This design was run with a modified .lib file in place of the original IHP SG13G2 PDK's. Gate delays, capacitances and power were changed (see the excerpt below), so these are not the results of the original IHP SG13G2. The PDK's .lef, .gds and wire RC files are unchanged.

[config.mk]
export PLATFORM = ihp-sg13g2
export DESIGN_NAME = regfile_read_port
export DESIGN_NICKNAME = d
export VERILOG_FILES = /design/src/rtl/regfile_read_port.sv
export SDC_FILE = /design/constraint.sdc
export NUM_CORES = 1
export LEC_CHECK = 0
export BUFFER_PORTS_ARGS = -buffer_cell sg13g2_buf_2
export CORE_ASPECT_RATIO = 0.9
export CORE_MARGIN = 22
export CORE_UTILIZATION = 54
export CTS_CLUSTER_SIZE = 5
export DETAILED_ROUTE_END_ITERATION = 8
export LIB_FILES = /design/modified/sg13g2_stdcell_typ_1p20V_25C.lib
export PLACE_DENSITY = 0.85
export SLEW_MARGIN = 20
export SYNTH_ARGS = -nofsm -noshare
export SYNTH_HDL_FRONTEND = slang
export SYNTH_SLANG_ARGS = --single-unit
[constraint.sdc]
create_clock -name clk -period 1.85 [get_ports clk]
set_input_delay 0.4625 -clock clk [delete_from_list [all_inputs] [get_ports clk]]
set_output_delay 0.4625 -clock clk [all_outputs]
set_load 0.01 [all_outputs]
[src/rtl/regfile_read_port.sv]
// Register bank with one write strobe and one registered, handshaked read port; all state moves on negedge clk.
// Optional macro R0_BASE_ZERO_EN: a read of register 0 qualified by ba_out returns zero.
module regfile_read_port #(
  parameter int WIDTH    = 32,
  parameter int NUM_REGS = 16,
  parameter int AW       = $clog2(NUM_REGS)
) (
  input  logic             clk,
  input  logic             clr,
  input  logic             wr_en,
  input  logic [AW-1:0]    wr_addr,
  input  logic [WIDTH-1:0] wr_data,
  input  logic             rd_req,
  input  logic [AW-1:0]    rd_addr,
  output logic             rd_gnt,
  output logic             rd_valid,
  output logic [WIDTH-1:0] rd_data,
  input  logic             rd_ready,
  input  logic             ba_out
);

  // Handshake: a request is accepted (rd_gnt) when no result is held or the held one is
  // consumed on the same edge; a held result stays frozen until rd_ready=1 while rd_valid=1.
  typedef enum logic {IDLE = 1'b0, HOLD = 1'b1} state_t;

  state_t           state;
  state_t           state_nxt;
  logic [WIDTH-1:0] mem [NUM_REGS];
  logic [WIDTH-1:0] rd_val;

  always_ff @(negedge clk or negedge clr) begin
    if (!clr) state <= IDLE;
    else      state <= state_nxt;
  end

  always_comb begin
    state_nxt = state;
    case (state)
      IDLE:    if (rd_gnt) state_nxt = HOLD;
      HOLD:    if (rd_ready && !rd_req) state_nxt = IDLE;
      default: state_nxt = IDLE;
    endcase
  end

  always_comb begin
    rd_valid = 1'b0;
    rd_gnt   = 1'b0;
    rd_valid = (state == HOLD);
    rd_gnt   = clr & rd_req & (~rd_valid | rd_ready);
  end

  // Same-edge write to the requested register is forwarded to the reader.
  always_comb begin
    rd_val = mem[rd_addr];
    if (wr_en && (wr_addr == rd_addr)) rd_val = wr_data;
`ifdef R0_BASE_ZERO_EN
    if (ba_out && (rd_addr == '0)) rd_val = '0;
`endif
  end

`ifndef R0_BASE_ZERO_EN
  logic unused_ba;
  assign unused_ba = ba_out;
`endif

  always_ff @(negedge clk or negedge clr) begin
    if (!clr) begin
      for (int i = 0; i < NUM_REGS; i++) mem[i] <= '0;
      rd_data <= '0;
    end else begin
      if (wr_en) mem[wr_addr] <= wr_data;
      if (rd_gnt) rd_data <= rd_val;
    end
  end

endmodule

[ihp-sg13g2_excerpts/config.mk]
# Excerpt of ihp-sg13g2/config.mk
# A value set with ?= is a default, which the design's own settings replace.
export DONT_USE_CELLS += \
sg13g2_lgcp_1 \
sg13g2_sighold \
sg13g2_slgcp_1 \
sg13g2_dfrbp_2
export MIN_ROUTING_LAYER    ?= Metal2
export MAX_ROUTING_LAYER    ?= Metal5
[ihp-sg13g2_excerpts/tech.lef]
# Excerpt of ihp-sg13g2/lef/sg13g2_tech.lef
LAYER Metal2
  TYPE ROUTING ;
  DIRECTION VERTICAL ;
  PITCH 0.48 ;
  WIDTH 0.20 ;
END Metal2
LAYER Metal3
  TYPE ROUTING ;
  DIRECTION HORIZONTAL ;
  PITCH 0.42 ;
  WIDTH 0.20 ;
END Metal3
LAYER Metal4
  TYPE ROUTING ;
  DIRECTION VERTICAL ;
  PITCH 0.48 ;
  WIDTH 0.20 ;
END Metal4
LAYER Metal5
  TYPE ROUTING ;
  DIRECTION HORIZONTAL ;
  PITCH 0.42 ;
  WIDTH 0.20 ;
END Metal5
# Excerpt of ihp-sg13g2/lef/sg13g2_stdcell.lef
SITE CoreSite
  CLASS CORE ;
  SIZE 0.48 BY 3.78 ;
END CoreSite
[ihp-sg13g2_excerpts/setRC.tcl]
# Excerpt of ihp-sg13g2/setRC.tcl
# kohm/um and pF/um, for estimates until the routed wires are extracted.
set_layer_rc -layer Metal2 -resistance 2.53519E-03 -capacitance 1.69121E-04
set_layer_rc -layer Metal3 -resistance 1.54329E-03 -capacitance 1.82832E-04
set_layer_rc -layer Metal4 -resistance 6.31424E-04 -capacitance 1.66454E-04
set_layer_rc -layer Metal5 -resistance 6.84051E-04 -capacitance 8.57431E-05
set_wire_rc -signal -resistance 2.07259E-03 -capacitance 1.73072E-04
set_wire_rc -clock -resistance 2.48603E-03 -capacitance 1.44812E-04
[ihp-sg13g2_excerpts/modified/cells.lib]
/* modified .lib (not the original values) */
/* Excerpt of the modified library that the flow read. Cells: for some kinds of gate, the type with
   the most total area after synthesis (run 1). The tables are samples, cut to their first index
   points. Everything else is left out. */
/* /design/modified/sg13g2_stdcell_typ_1p20V_25C.lib (modified) */
library (sg13g2_stdcell_typ_1p20V_25C) {
  delay_model : table_lookup;
  capacitive_load_unit (1,pf);
  leakage_power_unit : "1pW";
  time_unit : "1ns";
  voltage_unit : "1V";
  nom_voltage : 1.2;
  power_lut_template (POWER_7x7ds1) {
    variable_1 : input_transition_time;
    variable_2 : total_output_net_capacitance;
  }
  lu_table_template (TIMING_DELAY_7x7ds1) {
    variable_1 : input_net_transition;
    variable_2 : total_output_net_capacitance;
  }
  power_lut_template (passive_POWER_7x1ds1) {
    variable_1 : input_transition_time;
  }
  cell (sg13g2_a221oi_1) {
    area : 14.5152;
    cell_leakage_power : 250.991;
    pin (Y) {
      direction : "output";
      function : "!((A1*A2)+(B1*B2)+C1)";
      timing () {
        related_pin : "A1";
        timing_sense : negative_unate;
        timing_type : combinational;
        cell_rise (TIMING_DELAY_7x7ds1) {
          index_1 ("0.0186, 0.0966, 0.174");
          index_2 ("0.001, 0.0234");
          values ( \
            "0.10145, 0.291982", \
            "0.12838, 0.32091", \
            "0.14707, 0.342715" \
          );
        }
      }
    }
    pin (A1) {
      direction : "input";
      capacitance : 0.00341153;
    }
    pin (A2) {
      direction : "input";
      capacitance : 0.00345284;
    }
    pin (B1) {
      direction : "input";
      capacitance : 0.00336321;
    }
    pin (B2) {
      direction : "input";
      capacitance : 0.00347368;
    }
    pin (C1) {
      direction : "input";
      capacitance : 0.00328429;
    }
  }
  cell (sg13g2_and2_1) {
    area : 9.072;
    cell_leakage_power : 355.034;
    pin (X) {
      direction : "output";
      function : "(A*B)";
      timing () {
        related_pin : "A";
        timing_sense : positive_unate;
        timing_type : combinational;
        cell_rise (TIMING_DELAY_7x7ds1) {
          index_1 ("0.0186, 0.0966, 0.174");
          index_2 ("0.001, 0.0234");
          values ( \
            "0.0769051, 0.156695", \
            "0.114245, 0.195164", \
            "0.138749, 0.220626" \
          );
        }
      }
    }
    pin (A) {
      direction : "input";
      capacitance : 0.0029748;
    }
    pin (B) {
      direction : "input";
      capacitance : 0.00296726;
    }
  }
  cell (sg13g2_buf_8) {
    area : 23.5872;
    cell_leakage_power : 1004.4;
    pin (X) {
      direction : "output";
      function : "A";
      timing () {
        related_pin : "A";
        timing_sense : positive_unate;
        timing_type : combinational;
        cell_rise (TIMING_DELAY_7x7ds1) {
          index_1 ("0.0186, 0.0966, 0.174");
          index_2 ("0.001, 0.1872");
          values ( \
            "0.0787773, 0.181483", \
            "0.132087, 0.23645", \
            "0.166769, 0.273901" \
          );
        }
      }
      internal_power () {
        related_pin : "A";
        rise_power (POWER_7x7ds1) {
          index_1 ("0.0186, 0.0966, 0.174");
          index_2 ("0.001, 0.1872, 0.312");
          values ( \
            "0.0324773, 0.0361917, 0.0363796", \
            "0.0318375, 0.0344077, 0.0352964", \
            "0.0322373, 0.0338698, 0.0340727" \
          );
        }
      }
    }
    pin (A) {
      direction : "input";
      capacitance : 0.0077092;
    }
  }
  cell (sg13g2_dfrbpq_1) {
    area : 48.9888;
    cell_leakage_power : 959.77;
    pin (Q) {
      direction : "output";
      function : "IQ";
      timing () {
        related_pin : "CLK";
        timing_sense : non_unate;
        timing_type : rising_edge;
        cell_rise (TIMING_DELAY_7x7ds1) {
          index_1 ("0.0186, 0.0966, 0.174");
          index_2 ("0.001, 0.0234, 0.039");
          values ( \
            "0.146933, 0.208263, 0.24898", \
            "0.18225, 0.24412, 0.284946", \
            "0.206379, 0.268135, 0.308951" \
          );
        }
      }
    }
    pin (CLK) {
      direction : "input";
      capacitance : 0.00312974;
      internal_power () {
        rise_power (passive_POWER_7x1ds1) {
          index_1 ("0.0186, 0.0966, 0.174");
          values ( \
            "0.00574434, 0.00554346, 0.00555719" \
          );
        }
      }
    }
    pin (D) {
      direction : "input";
      capacitance : 0.00160417;
    }
    pin (RESET_B) {
      direction : "input";
      capacitance : 0.00574793;
    }
    ff (IQ,IQN) {
      clear : "RESET_B'";
      clocked_on : "CLK";
      next_state : "D";
    }
  }
  cell (sg13g2_inv_1) {
    area : 5.4432;
    cell_leakage_power : 86.3144;
    pin (Y) {
      direction : "output";
      function : "!(A)";
      timing () {
        related_pin : "A";
        timing_sense : negative_unate;
        timing_type : combinational;
        cell_rise (TIMING_DELAY_7x7ds1) {
          index_1 ("0.0186, 0.0966");
          index_2 ("0.001, 0.0234");
          values ( \
            "0.0187139, 0.0772562", \
            "0.0362484, 0.115915" \
          );
        }
      }
    }
    pin (A) {
      direction : "input";
      capacitance : 0.00275275;
    }
  }
  cell (sg13g2_mux2_1) {
    area : 18.144;
    cell_leakage_power : 613.384;
    pin (X) {
      direction : "output";
      function : "(!S*A0)+(S*A1)";
      timing () {
        related_pin : "A0";
        timing_sense : positive_unate;
        timing_type : combinational;
        cell_rise (TIMING_DELAY_7x7ds1) {
          index_1 ("0.0186, 0.0966, 0.174");
          index_2 ("0.001, 0.0234, 0.039");
          values ( \
            "0.0886492, 0.167891, 0.2177", \
            "0.128499, 0.208114, 0.258031", \
            "0.155616, 0.236233, 0.286311" \
          );
        }
      }
      internal_power () {
        related_pin : "S";
        rise_power (POWER_7x7ds1) {
          index_1 ("0.0186, 0.0966, 0.174");
          index_2 ("0.001, 0.0234, 0.039");
          values ( \
            "0.00644451, 0.00671473, 0.00673426", \
            "0.00637966, 0.00663618, 0.00667764", \
            "0.0063575, 0.00656376, 0.00660749" \
          );
        }
      }
    }
    pin (A0) {
      direction : "input";
      capacitance : 0.00228005;
    }
    pin (A1) {
      direction : "input";
      capacitance : 0.00236538;
    }
    pin (S) {
      direction : "input";
      capacitance : 0.00414125;
    }
  }
  cell (sg13g2_nand4_1) {
    area : 10.8864;
    cell_leakage_power : 143.768;
    pin (Y) {
      direction : "output";
      function : "!(A*B*C*D)";
      timing () {
        related_pin : "A";
        timing_sense : negative_unate;
        timing_type : combinational;
        cell_rise (TIMING_DELAY_7x7ds1) {
          index_1 ("0.0186, 0.0966");
          index_2 ("0.001, 0.0234");
          values ( \
            "0.0256191, 0.0853073", \
            "0.0493738, 0.125958" \
          );
        }
      }
    }
    pin (A) {
      direction : "input";
      capacitance : 0.00232553;
    }
    pin (B) {
      direction : "input";
      capacitance : 0.00243838;
    }
    pin (C) {
      direction : "input";
      capacitance : 0.00245355;
    }
    pin (D) {
      direction : "input";
      capacitance : 0.00242947;
    }
  }
  cell (sg13g2_nor2_1) {
    area : 7.2576;
    cell_leakage_power : 131.848;
    pin (Y) {
      direction : "output";
      function : "!(A+B)";
      timing () {
        related_pin : "A";
        timing_sense : negative_unate;
        timing_type : combinational;
        cell_rise (TIMING_DELAY_7x7ds1) {
          index_1 ("0.0186, 0.0966, 0.174");
          index_2 ("0.001, 0.0234, 0.039");
          values ( \
            "0.0381726, 0.157354, 0.239053", \
            "0.0597056, 0.185676, 0.26765", \
            "0.0714059, 0.210388, 0.293408" \
          );
        }
      }
    }
    pin (A) {
      direction : "input";
      capacitance : 0.00301027;
    }
    pin (B) {
      direction : "input";
      capacitance : 0.00288987;
    }
  }
  cell (sg13g2_o21ai_1) {
    area : 9.072;
    cell_leakage_power : 164.632;
    pin (Y) {
      direction : "output";
      function : "!((A1+A2)*B1)";
      timing () {
        related_pin : "A1";
        timing_sense : negative_unate;
        timing_type : combinational;
        cell_rise (TIMING_DELAY_7x7ds1) {
          index_1 ("0.0186, 0.0966");
          index_2 ("0.001, 0.0234");
          values ( \
            "0.0648363, 0.216918", \
            "0.0924879, 0.248351" \
          );
        }
      }
    }
    pin (A1) {
      direction : "input";
      capacitance : 0.00357384;
    }
    pin (A2) {
      direction : "input";
      capacitance : 0.00354104;
    }
    pin (B1) {
      direction : "input";
      capacitance : 0.00340221;
    }
  }
  cell (sg13g2_or2_1) {
    area : 9.072;
    cell_leakage_power : 174.64;
    pin (X) {
      direction : "output";
      function : "(A+B)";
      timing () {
        related_pin : "A";
        timing_sense : positive_unate;
        timing_type : combinational;
        cell_rise (TIMING_DELAY_7x7ds1) {
          index_1 ("0.0186, 0.0966, 0.174");
          index_2 ("0.001, 0.0234, 0.039");
          values ( \
            "0.0597487, 0.129681, 0.17572", \
            "0.0991422, 0.16963, 0.215725", \
            "0.124547, 0.195956, 0.242008" \
          );
        }
      }
    }
    pin (A) {
      direction : "input";
      capacitance : 0.00291312;
    }
    pin (B) {
      direction : "input";
      capacitance : 0.0027106;
    }
  }
  cell (sg13g2_xor2_1) {
    area : 14.5152;
    cell_leakage_power : 345.608;
    pin (X) {
      direction : "output";
      function : "(A^B)";
      timing () {
        related_pin : "A";
        timing_sense : non_unate;
        timing_type : combinational;
        cell_rise (TIMING_DELAY_7x7ds1) {
          index_1 ("0.0186, 0.0966");
          index_2 ("0.001, 0.0234, 0.039");
          values ( \
            "0.0745823, 0.242147, 0.356912", \
            "0.110921, 0.284184, 0.399322" \
          );
        }
      }
    }
    pin (A) {
      direction : "input";
      capacitance : 0.00689432;
    }
    pin (B) {
      direction : "input";
      capacitance : 0.00616273;
    }
  }
}
The following results are with the modified .lib, not the original.
* Use of the excerpt's cells after synthesis (run 1) *
cells by type
  cell                           number  area of all instances (µm²)
  dfrbpq_1                       545     26,698.9
  mux2_1                         542     9,834.0
  buf_8                          72      1,698.3
  a221oi_1                       60      870.9
  nand4_1                        58      631.4
  nor2_1                         41      297.6
  or2_1                          27      244.9
  inv_1                          30      163.3
  xor2_1                         3       43.5
  and2_1                         2       18.1
  o21ai_1                        1       9.1
  types not in the excerpt (20)  424     7,050.5
  all cells                      1,805   47,560.6

The following results are with the modified .lib, not the original.
==> results of run 1 <==
## metal layers
metal / vias to the layer above / wire (um)
Metal1: 9489 / -
Metal2: 11600 / 74200
Metal3: 2404 / 54900
Metal4: 58 / 24100
Metal5: - / 505
## metrics by stage
step | util | setup TNS (ns) | cell area [um2]
2_1_floorplan | - | -238.47 | 49100
4_1_cts | 0.761 | -71.85 | 66500
6_report | 0.770 | -168.78 | 67300
5_1_grt | 0.770 | -149.61 | 67300
3_5_place_dp | 0.606 | -868.90 | 53000
3_3_place_gp | 0.606 | -792.26 | 53000
## power by group through the flow
stage / sequential [mW] / clock, mW / combinational (mW)
6_report: 11.4 / 17.0 / 4.39
2_1_floorplan: 10.6 / 1.42 / 2.19
5_1_grt: 11.5 / 17.7 / 4.58
4_1_cts: 11.2 / 15.8 / 3.98
3_5_place_dp: 11.1 / 1.42 / 3.29
3_3_place_gp: 10.9 / 1.42 / 3.12
## critical path, cell delays in order, from the launching register on
cell,delay [ns]
dfrbpq_2,0.17
nand2b_1,0.05
nand2b_1,0.05
buf_8,0.13
inv_8,0.03
buf_16,0.10
buf_16,0.11
## kinds of logic after synthesis
group,count (synthesis)
multiplexers,642
flip-flops,545
AND/OR/NAND/NOR,296
buffers and inverters,249
AO/OA/AOI/OAI,69
XOR/XNOR,4
## worst paths after layout
| kind | start | endpoint |
|---|---|---|
| max reg2reg | rd_valid | rd_data[7] |
| max | rd_valid | rd_gnt |
| min in group asynchronous | clr | mem[108] |
| min reg2reg | mem[508] | mem[508] |
| max in group asynchronous | clr | mem[232] |
| min | mem[508] | mem[508] |
## state kept, by name, summed over array words and instances (netlist names)
name and flops:
rd_data 32, rd_valid 1, mem 512
## placed cells by master (no fill, tap or decap), drive strengths merged
master  count
o21ai       1
nand3b      5
and2        2
nand4      58
mux4      100
nand3      28
nand2b     59
xor2        3
or4         1
inv       578
xnor2       1
mux2      542
nor3        7
nand2      62
buf       834
and3        1
nor2b       4
dfrbpq    545
a221oi     60
nor2       42
a22oi       8
or2        27
## area by class of cell
cell class,count,area [um2]
Clock buffer,129,5850
Clock inverter,545,2970
Fill cell,2577,20100
Inverter,33,198
Multi-Input combinational cell,1011,17400
Sequential cell,545,26800
Timing Repair Buffer,705,14100
## what timing repair did
action | CTS | global route
setup buffers | 79 | 36
endpoints found under the setup margin | 1083 | 720
gates cloned | 0 | 0
pin swaps | 22 | 14
resized for setup | 361 | 54
==> qor.yml, run 1 <==
status: "complete, but fails checks"
violations: "fanout limit, setup timing"
first_pass_iters: 5
finalNonFillerCells: 2968
grt_pass1_wl_um: 209000
tightest_slew_ns: 0.448
h-tree-depth: 4
ys_seq_area_frac: 0.561
powerDensity_mw_per_mm2: 488
max-vdd-ir-drop_mv: 8.37
clockBufferDepth: 3
nWellTaps: 0
clock_power_share: 0.519
core_area_mm2: 0.0874
hold_path.class: "flip-flop to flip-flop"
hold_viol_final: 0
ys_types: 31
drtIter0Drc: 2425
grt_usage: 0.163
synth.most_common_cell: "dfrbpq_1"
maxCapViolCount: 0
synth_mux_area_frac: 0.287
p_switching_mw: 10.8
holdBufCountCts: 0
slew_viol_final: 0
dp_slack_ns: -1.48
clkLatencyLatePin_ns: 0.57
synthSimpleGateAreaFrac: 0.0557
dieArea_mm2: 0.116
cts.sinks: 545
syn_inst: 1805
top_usage_layer: "Metal2"
hold-path-cell-count: 1
grt-ovfl-total: 0
path_class: "flip-flop to primary output"
cts_made_buffers: 126
intPower_mw: 22.1
cp.arrival_ns: 2.10
place_inst: 2188
syn_area_per_cell_um2: 26.3
root_buffer: "buf_16"
grt_pass1_vias: 22200
pwr-share-comb: 0.134
rsz0062_at_grt: "yes"
setup_viol: 806
die_x_um: 357
synth_top_area_frac: 0.561
drv_fanout: 1
start_kind: "flip-flop"
cts_tree: "built"
use_metal3: 0.209
p_sw_frac: 0.327
synth_top_cells_by_count: "dfrbpq_1 (545), mux2_1 (542), mux4_1 (100), buf_1 (74), buf_8 (72)"
syn_nets: 1851
wire_per_inst_um: 51.8
synthFlopType: "dfrbpq_1"
path_clk_slew_ns: 0.03
grt_max_degree: 17
fin_ws_ns: -0.711
vias: 23600
leakage_nw: 3710
max-slew-margin-rel: 0.821
use_metal4: 0.0480
skew_ns: 0.0474
postRouteAntennaNets: 0
yosysWarnings: 1
path_max_fanout: 3
portBuffers: 78
synth_compound_area_frac: 0.0203
via_per_inst: 7.93
synth_comb_area_leader: "multiplexers"
synth.area.top_cells: "dfrbpq_1 (56%), mux2_1 (21%), mux4_1 (8.0%)"
critPathRequiredTime_ns: 1.39
rows: 74
die_height_um: 326
regToRegSetupSlack_ns: 0.31
drc: 0
rr_worst_depth: 9
ys_seq_elements: 545
pwr-share-seq: 0.348
power_mw: 32.8
hpwl_um: 73100
synth_top_area_cell: "dfrbpq_1"
holdWs_ns: 0.316
fin_nets: 3013
synth_xor_area_frac: 0.00122
gp_congestion: 0.482
area_growth_pct: 41.6
num_antenna_cells: 0
ios: 80
drive_gt1_frac: 0.228
routed_wl_um: 154000
syn_area_mm2: 0.0476
antenna_found_initial: 0
metal2_usage: 0.421
initial_core_util: 0.544
endpoint_kind: "primary output"
No activity file was read; power rests on OpenSTA's default activity.
==> run 2: changes to the inputs <==
--- a/config.mk
+++ b/config.mk
@@ -6,7 +6,7 @@
 export NUM_CORES = 1
 export LEC_CHECK = 0
 export BUFFER_PORTS_ARGS = -buffer_cell sg13g2_buf_2
-export CORE_ASPECT_RATIO = 0.9
+export CORE_ASPECT_RATIO = 0.75
 export CORE_MARGIN = 22
 export CORE_UTILIZATION = 54
 export CTS_CLUSTER_SIZE = 5
The following results are with the modified .lib, not the original.
==> qor.yml, run 2 (synthesis gave the netlist of run 1 again) <==
regMostFlops: "mem"  # unchanged
drtIter0Drc: 2525  # was 2425
core_area_mm2: 0.0867  # was 0.0874 mm2
rsz0062_at_grt: "yes"  # unchanged
powerDensity_mw_per_mm2: 484  # was 488 mW/mm2
path_class: "flip-flop to primary output"  # unchanged
h-tree-depth: 4  # unchanged
grt_max_degree: 17  # unchanged
largest_register_ffs: 512  # unchanged
vias: 24100  # was 23600
area_growth_pct: 44.9  # was 41.6%
grt_pass1_wl_um: 204000  # was 209000 um
path_clk_slew_ns: 0.02  # was 0.03 ns
regArea_mm2: 0.0268  # unchanged
routed_wl_um: 162000  # was 154000 um
rr_worst_depth: 9  # unchanged
initial_core_util: 0.549  # was 0.544
start_kind: "flip-flop"  # unchanged
critPathRequiredTime_ns: 1.39  # about the same
hpwl_um: 72900  # was 73100 um
fin_ws_ns: -0.838  # was -0.711 ns
gp_congestion: 0.482  # about the same
num_antenna_cells: 0  # unchanged
hold-path-cell-count: 1  # unchanged
maxCapViolCount: 0  # unchanged
violations: "fanout limit, setup timing"  # unchanged
fillers: 2308  # was 2577
finalNonFillerCells: 3013  # was 2968
critPathLaunch: "rd_valid"  # unchanged
cts_made_buffers: 126  # unchanged
leakage_nw: 3570  # was 3710 nW
max-slew-margin-rel: 0.855  # was 0.821
hold_viol_final: 0  # unchanged
grt_usage: 0.158  # was 0.163
die_x_um: 387  # was 357 um
hp-start: "mem[70]"  # was mem[508]
final_common_cell: "inv_1"  # unchanged
fin_nets: 3058  # was 3013
status: "complete, but fails checks"  # unchanged
rr_startpoint: "rd_valid"  # unchanged
grt_pass1_vias: 22000  # was 22200
max-vdd-ir-drop_mv: 13.7  # was 8.37 mV
via_per_inst: 8.00  # was 7.93
dieArea_mm2: 0.116  # about the same
antenna_found_initial: 0  # unchanged
hold_path.class: "flip-flop to flip-flop"  # unchanged
die_height_um: 301  # was 326 um
wire_per_inst_um: 53.8  # was 51.8 um
nWellTaps: 0  # unchanged
final_cell_mix: "inv_1 (574), mux2_1 (540), dfrbpq_1 (512)"  # unchanged
place_inst: 2160  # was 2188
postRouteAntennaNets: 0  # unchanged
slew_viol_final: 0  # unchanged
clkLatencyLatePin_ns: 0.61  # was 0.57 ns
rows: 67  # was 74
drc: 0  # unchanged
cts_tree: "built"  # unchanged
cp.arrival_ns: 2.23  # was 2.10 ns
skew_ns: 0.0996  # was 0.0474 ns
cts.sinks: 545  # unchanged
drv_fanout: 1  # unchanged
endpoint_kind: "primary output"  # unchanged
root_buffer: "buf_16"  # unchanged
grt-ovfl-total: 0  # unchanged
multi_input_area_mm2: 0.0174  # about the same
dp_slack_ns: -1.29  # was -1.48 ns
path_max_fanout: 2  # was 3
portBuffers: 78  # unchanged
ios: 80  # unchanged
setup_viol: 655  # was 806
clockBufferDepth: 3  # unchanged
tightest_slew_ns: 0.363  # was 0.448 ns
drive_gt1_frac: 0.243  # was 0.228
first_pass_iters: 5  # unchanged
run 2: changes by cell type in the layout (fill, tap and decap cells not counted), sizes merged:
cell / previous run / this run
buf: 834 / 879
run 2: path summary, 6_finish.rpt:
| check | slack, ns | endpoint |
|---|---|---|
| max | -0.84 | rd_gnt |
| min in group asynchronous | 1.40 | mem[65] |
| min | 0.31 | mem[70] |
| min reg2reg | 0.31 | mem[70] |
| max in group asynchronous | -0.15 | mem[184] |
| max reg2reg | 0.38 | rd_data[18] |
run 2: where the power goes:
part	switching [mW]	total [mW]	internal [mW]
Combinational	2.15	4.57	2.42
Clock	7.71	17.3	9.61
Sequential	1.36	11.4	10.1
run 2: timing repair:
item                        CTS  global route
cloned                        0             0
hold buffers                  0             0
gates resized for setup     357           208
setup endpoints to repair  1078           629
setup buffers                88           115
pin swaps                    29            29
run 2: metrics by stage:
| stage | util | hold WS (ns) | TNS [ns] | instance area [um2] | power, mW |
|---|---|---|---|---|---|
| floorplan | - | 0.277 | -238.47 | 49100 | 14.3 |
| global placement | 0.610 | 0.286 | -806.37 | 52800 | 15.5 |
| detailed placement | 0.610 | 0.285 | -897.62 | 52900 | 15.8 |
| CTS | 0.761 | 0.304 | -88.26 | 66000 | 31.0 |
| global route | 0.795 | 0.326 | -116.43 | 68900 | 34.2 |
| finish | 0.795 | 0.315 | -163.67 | 68900 | 33.3 |
run 2: routing by layer:
metal	track usage	wire length (um)
Metal2	0.413	76700
Metal3	0.214	58700
Metal4	0.0309	26300
Metal5	0	468
run 2: final cells by class:
class,instances,share of cell area
clock buffer,129,0.0849
timing repair buffer,750,0.228
clock inverter,545,0.0430
inverter,33,0.00287
sequential,545,0.388
multi-input combinational,1011,0.253
run 2: worst max-delay path, cell delays in order, from the launching register on:
cell	delay (ns)
dfrbpq_2	0.17
nand2b_1	0.05
nand2b_1	0.05
buf_8	0.12
inv_8	0.03
buf_16	0.10
buf_16	0.11
buf_16	0.10
==> run 3: changes to the inputs <==
==> constraint.sdc (replaced) <==
create_clock -name clk -period 1.85 [get_ports clk]
set_input_delay 0.37 -clock clk [delete_from_list [all_inputs] [get_ports clk]]
set_output_delay 0.37 -clock clk [all_outputs]
set_load 0.01 [all_outputs]
The following results are with the modified .lib, not the original.
==> qor.yml, run 3 (synthesis gave the netlist of run 1 again) <==
fillers: 2523  # was 2308
endpoint_kind: "primary output"  # unchanged
hold_viol_final: 0  # unchanged
drive_gt1_frac: 0.221  # was 0.243
multi_input_area_mm2: 0.0174  # about the same
pwr-share-seq: 0.347  # was 0.343
drc: 0  # unchanged
grt_pass1_vias: 21800  # was 22000
num_antenna_cells: 0  # unchanged
clock_power_share: 0.520  # about the same
core_area_mm2: 0.0867  # unchanged
via_per_inst: 7.82  # was 8.00
first_pass_iters: 7  # was 5
path_max_fanout: 2  # unchanged
largest_register_ffs: 512  # unchanged
final_common_cell: "inv_1"  # unchanged
area_growth_pct: 40.2  # was 44.9%
initial_core_util: 0.549  # unchanged
hpwl_um: 74200  # was 72900 um
grt_max_degree: 17  # unchanged
nWellTaps: 0  # unchanged
rows: 67  # unchanged
h-tree-depth: 4  # unchanged
cts_made_buffers: 126  # unchanged
holdWs_ns: 0.315  # about the same
cp.arrival_ns: 2.20  # was 2.23 ns
start_kind: "flip-flop"  # unchanged
leakage_nw: 3690  # was 3570 nW
clkLatencyLatePin_ns: 0.55  # was 0.61 ns
grt_pass1_wl_um: 200000  # was 204000 um
path_clk_slew_ns: 0.02  # about the same
root_buffer: "buf_16"  # unchanged
drv_fanout: 1  # unchanged
cts_tree: "built"  # unchanged
fin_nets: 2973  # was 3058
hold_path.class: "flip-flop to flip-flop"  # unchanged
gp_congestion: 0.481  # was 0.482
regArea_mm2: 0.0268  # unchanged
path_class: "flip-flop to primary output"  # unchanged
skew_ns: 0.0356  # was 0.0996 ns
clockBufferDepth: 3  # unchanged
p_switching_mw: 10.6  # was 11.2 mW
regMostFlops: "mem"  # unchanged
final_cell_mix: "inv_1 (574), mux2_1 (540), dfrbpq_1 (512)"  # unchanged
die_x_um: 387  # unchanged
dieArea_mm2: 0.116  # unchanged
grt-ovfl-total: 0  # unchanged
status: "complete, but fails checks"  # unchanged
routed_wl_um: 149000  # was 162000 um
ios: 80  # unchanged
die_height_um: 301  # unchanged
tightest_slew_ns: 0.396  # was 0.363 ns
wire_per_inst_um: 50.8  # was 53.8 um
setup_viol: 607  # was 655
pwr-share-comb: 0.133  # was 0.137
portBuffers: 78  # unchanged
rsz0062_at_grt: "yes"  # unchanged
cts.sinks: 545  # unchanged
powerDensity_mw_per_mm2: 490  # was 484 mW/mm2
p_sw_frac: 0.326  # was 0.337
vias: 22900  # was 24100
maxCapViolCount: 0  # unchanged
fin_ws_ns: -0.721  # was -0.838 ns
violations: "fanout limit, setup timing"  # unchanged
grt_usage: 0.155  # was 0.158
max-vdd-ir-drop_mv: 7.99  # was 13.7 mV
critPathRequiredTime_ns: 1.48  # was 1.39 ns
postRouteAntennaNets: 0  # unchanged
finish.utilization: 0.769  # was 0.795
antenna_found_initial: 0  # unchanged
intPower_mw: 22.0  # was 22.1 mW
drtIter0Drc: 2532  # was 2525
max-slew-margin-rel: 0.842  # was 0.855
slew_viol_final: 0  # unchanged
## run 3: layer usage
layer | share of wire | routed length (um) | GRT usage | up-vias
Metal1 | - | - | - | 9381
Metal2 | 0.50 | 74600 | 0.408 | 11400
Metal3 | 0.37 | 55300 | 0.209 | 2023
Metal4 | 0.12 | 18400 | 0.0269 | 62
Metal5 | 0.0022 | 330 | 0 | -
## run 3: stage by stage
| stage | total power, mW | setup TNS [ns] | instances | setup slack (ns) | instance area, um2 |
|---|---|---|---|---|---|
| after CTS | 31.0 | -33.30 | 2897 | -0.787 | 65700 |
| after global routing | 33.6 | -80.65 | 2928 | -0.835 | 66700 |
| after global placement | 15.5 | -638.24 | 2150 | -0.882 | 53300 |
| after floorplan | 14.2 | -188.08 | 1805 | -0.503 | 49100 |
| final | 32.7 | -86.68 | 2928 | -0.721 | 66700 |
| after detailed placement | 15.8 | -663.82 | 2155 | -1.25 | 53400 |
## run 3: timing repair
| item | in CTS | in global routing |
|---|---|---|
| pin swaps | 51 | 30 |
| gates cloned | 0 | 0 |
| resized for setup | 252 | 84 |
| hold buffers | 0 | 0 |
| setup buffers | 70 | 41 |
| endpoints found under the setup margin | 828 | 559 |
## run 3: final cells by class
class / instances / share of cell area
multi-input cells: 1011 / 0.261
repair buffers: 665 / 0.202
inverters: 33 / 0.00297
clock inverters: 545 / 0.0445
clock buffers: 129 / 0.0878
flip-flops and latches: 545 / 0.401
## run 3: path summary, 6_finish.rpt
kind                       cells after the start         end      from  slack, ns
min in group asynchronous                      3     mem[31]       clr       1.35
hold / removal                                 1    mem[200]  mem[200]       0.32
hold reg to reg                                1    mem[200]  mem[200]       0.32
setup reg to reg                               8  rd_data[1]  rd_valid       0.34
max in group asynchronous                      4    mem[451]       clr      -0.05
setup / recovery                               7      rd_gnt  rd_valid      -0.72
## run 3: worst max-delay path, cell delays in order (launching register included)
cell	delay (ns)
dfrbpq_2	0.17
nand2b_1	0.03
nand2b_1	0.08
buf_8	0.15
inv_8	0.03
buf_16	0.10
buf_16	0.10
buf_16	0.09
## run 3: power groups by stage
stage | clock network, mW | logic (mW) | registers [mW]
after global placement | 1.42 | 3.17 | 10.9
after global routing | 17.6 | 4.53 | 11.5
after detailed placement | 1.42 | 3.35 | 11.1
after CTS | 15.9 | 3.96 | 11.2
final | 17.0 | 4.33 | 11.4
after floorplan | 1.42 | 2.19 | 10.6
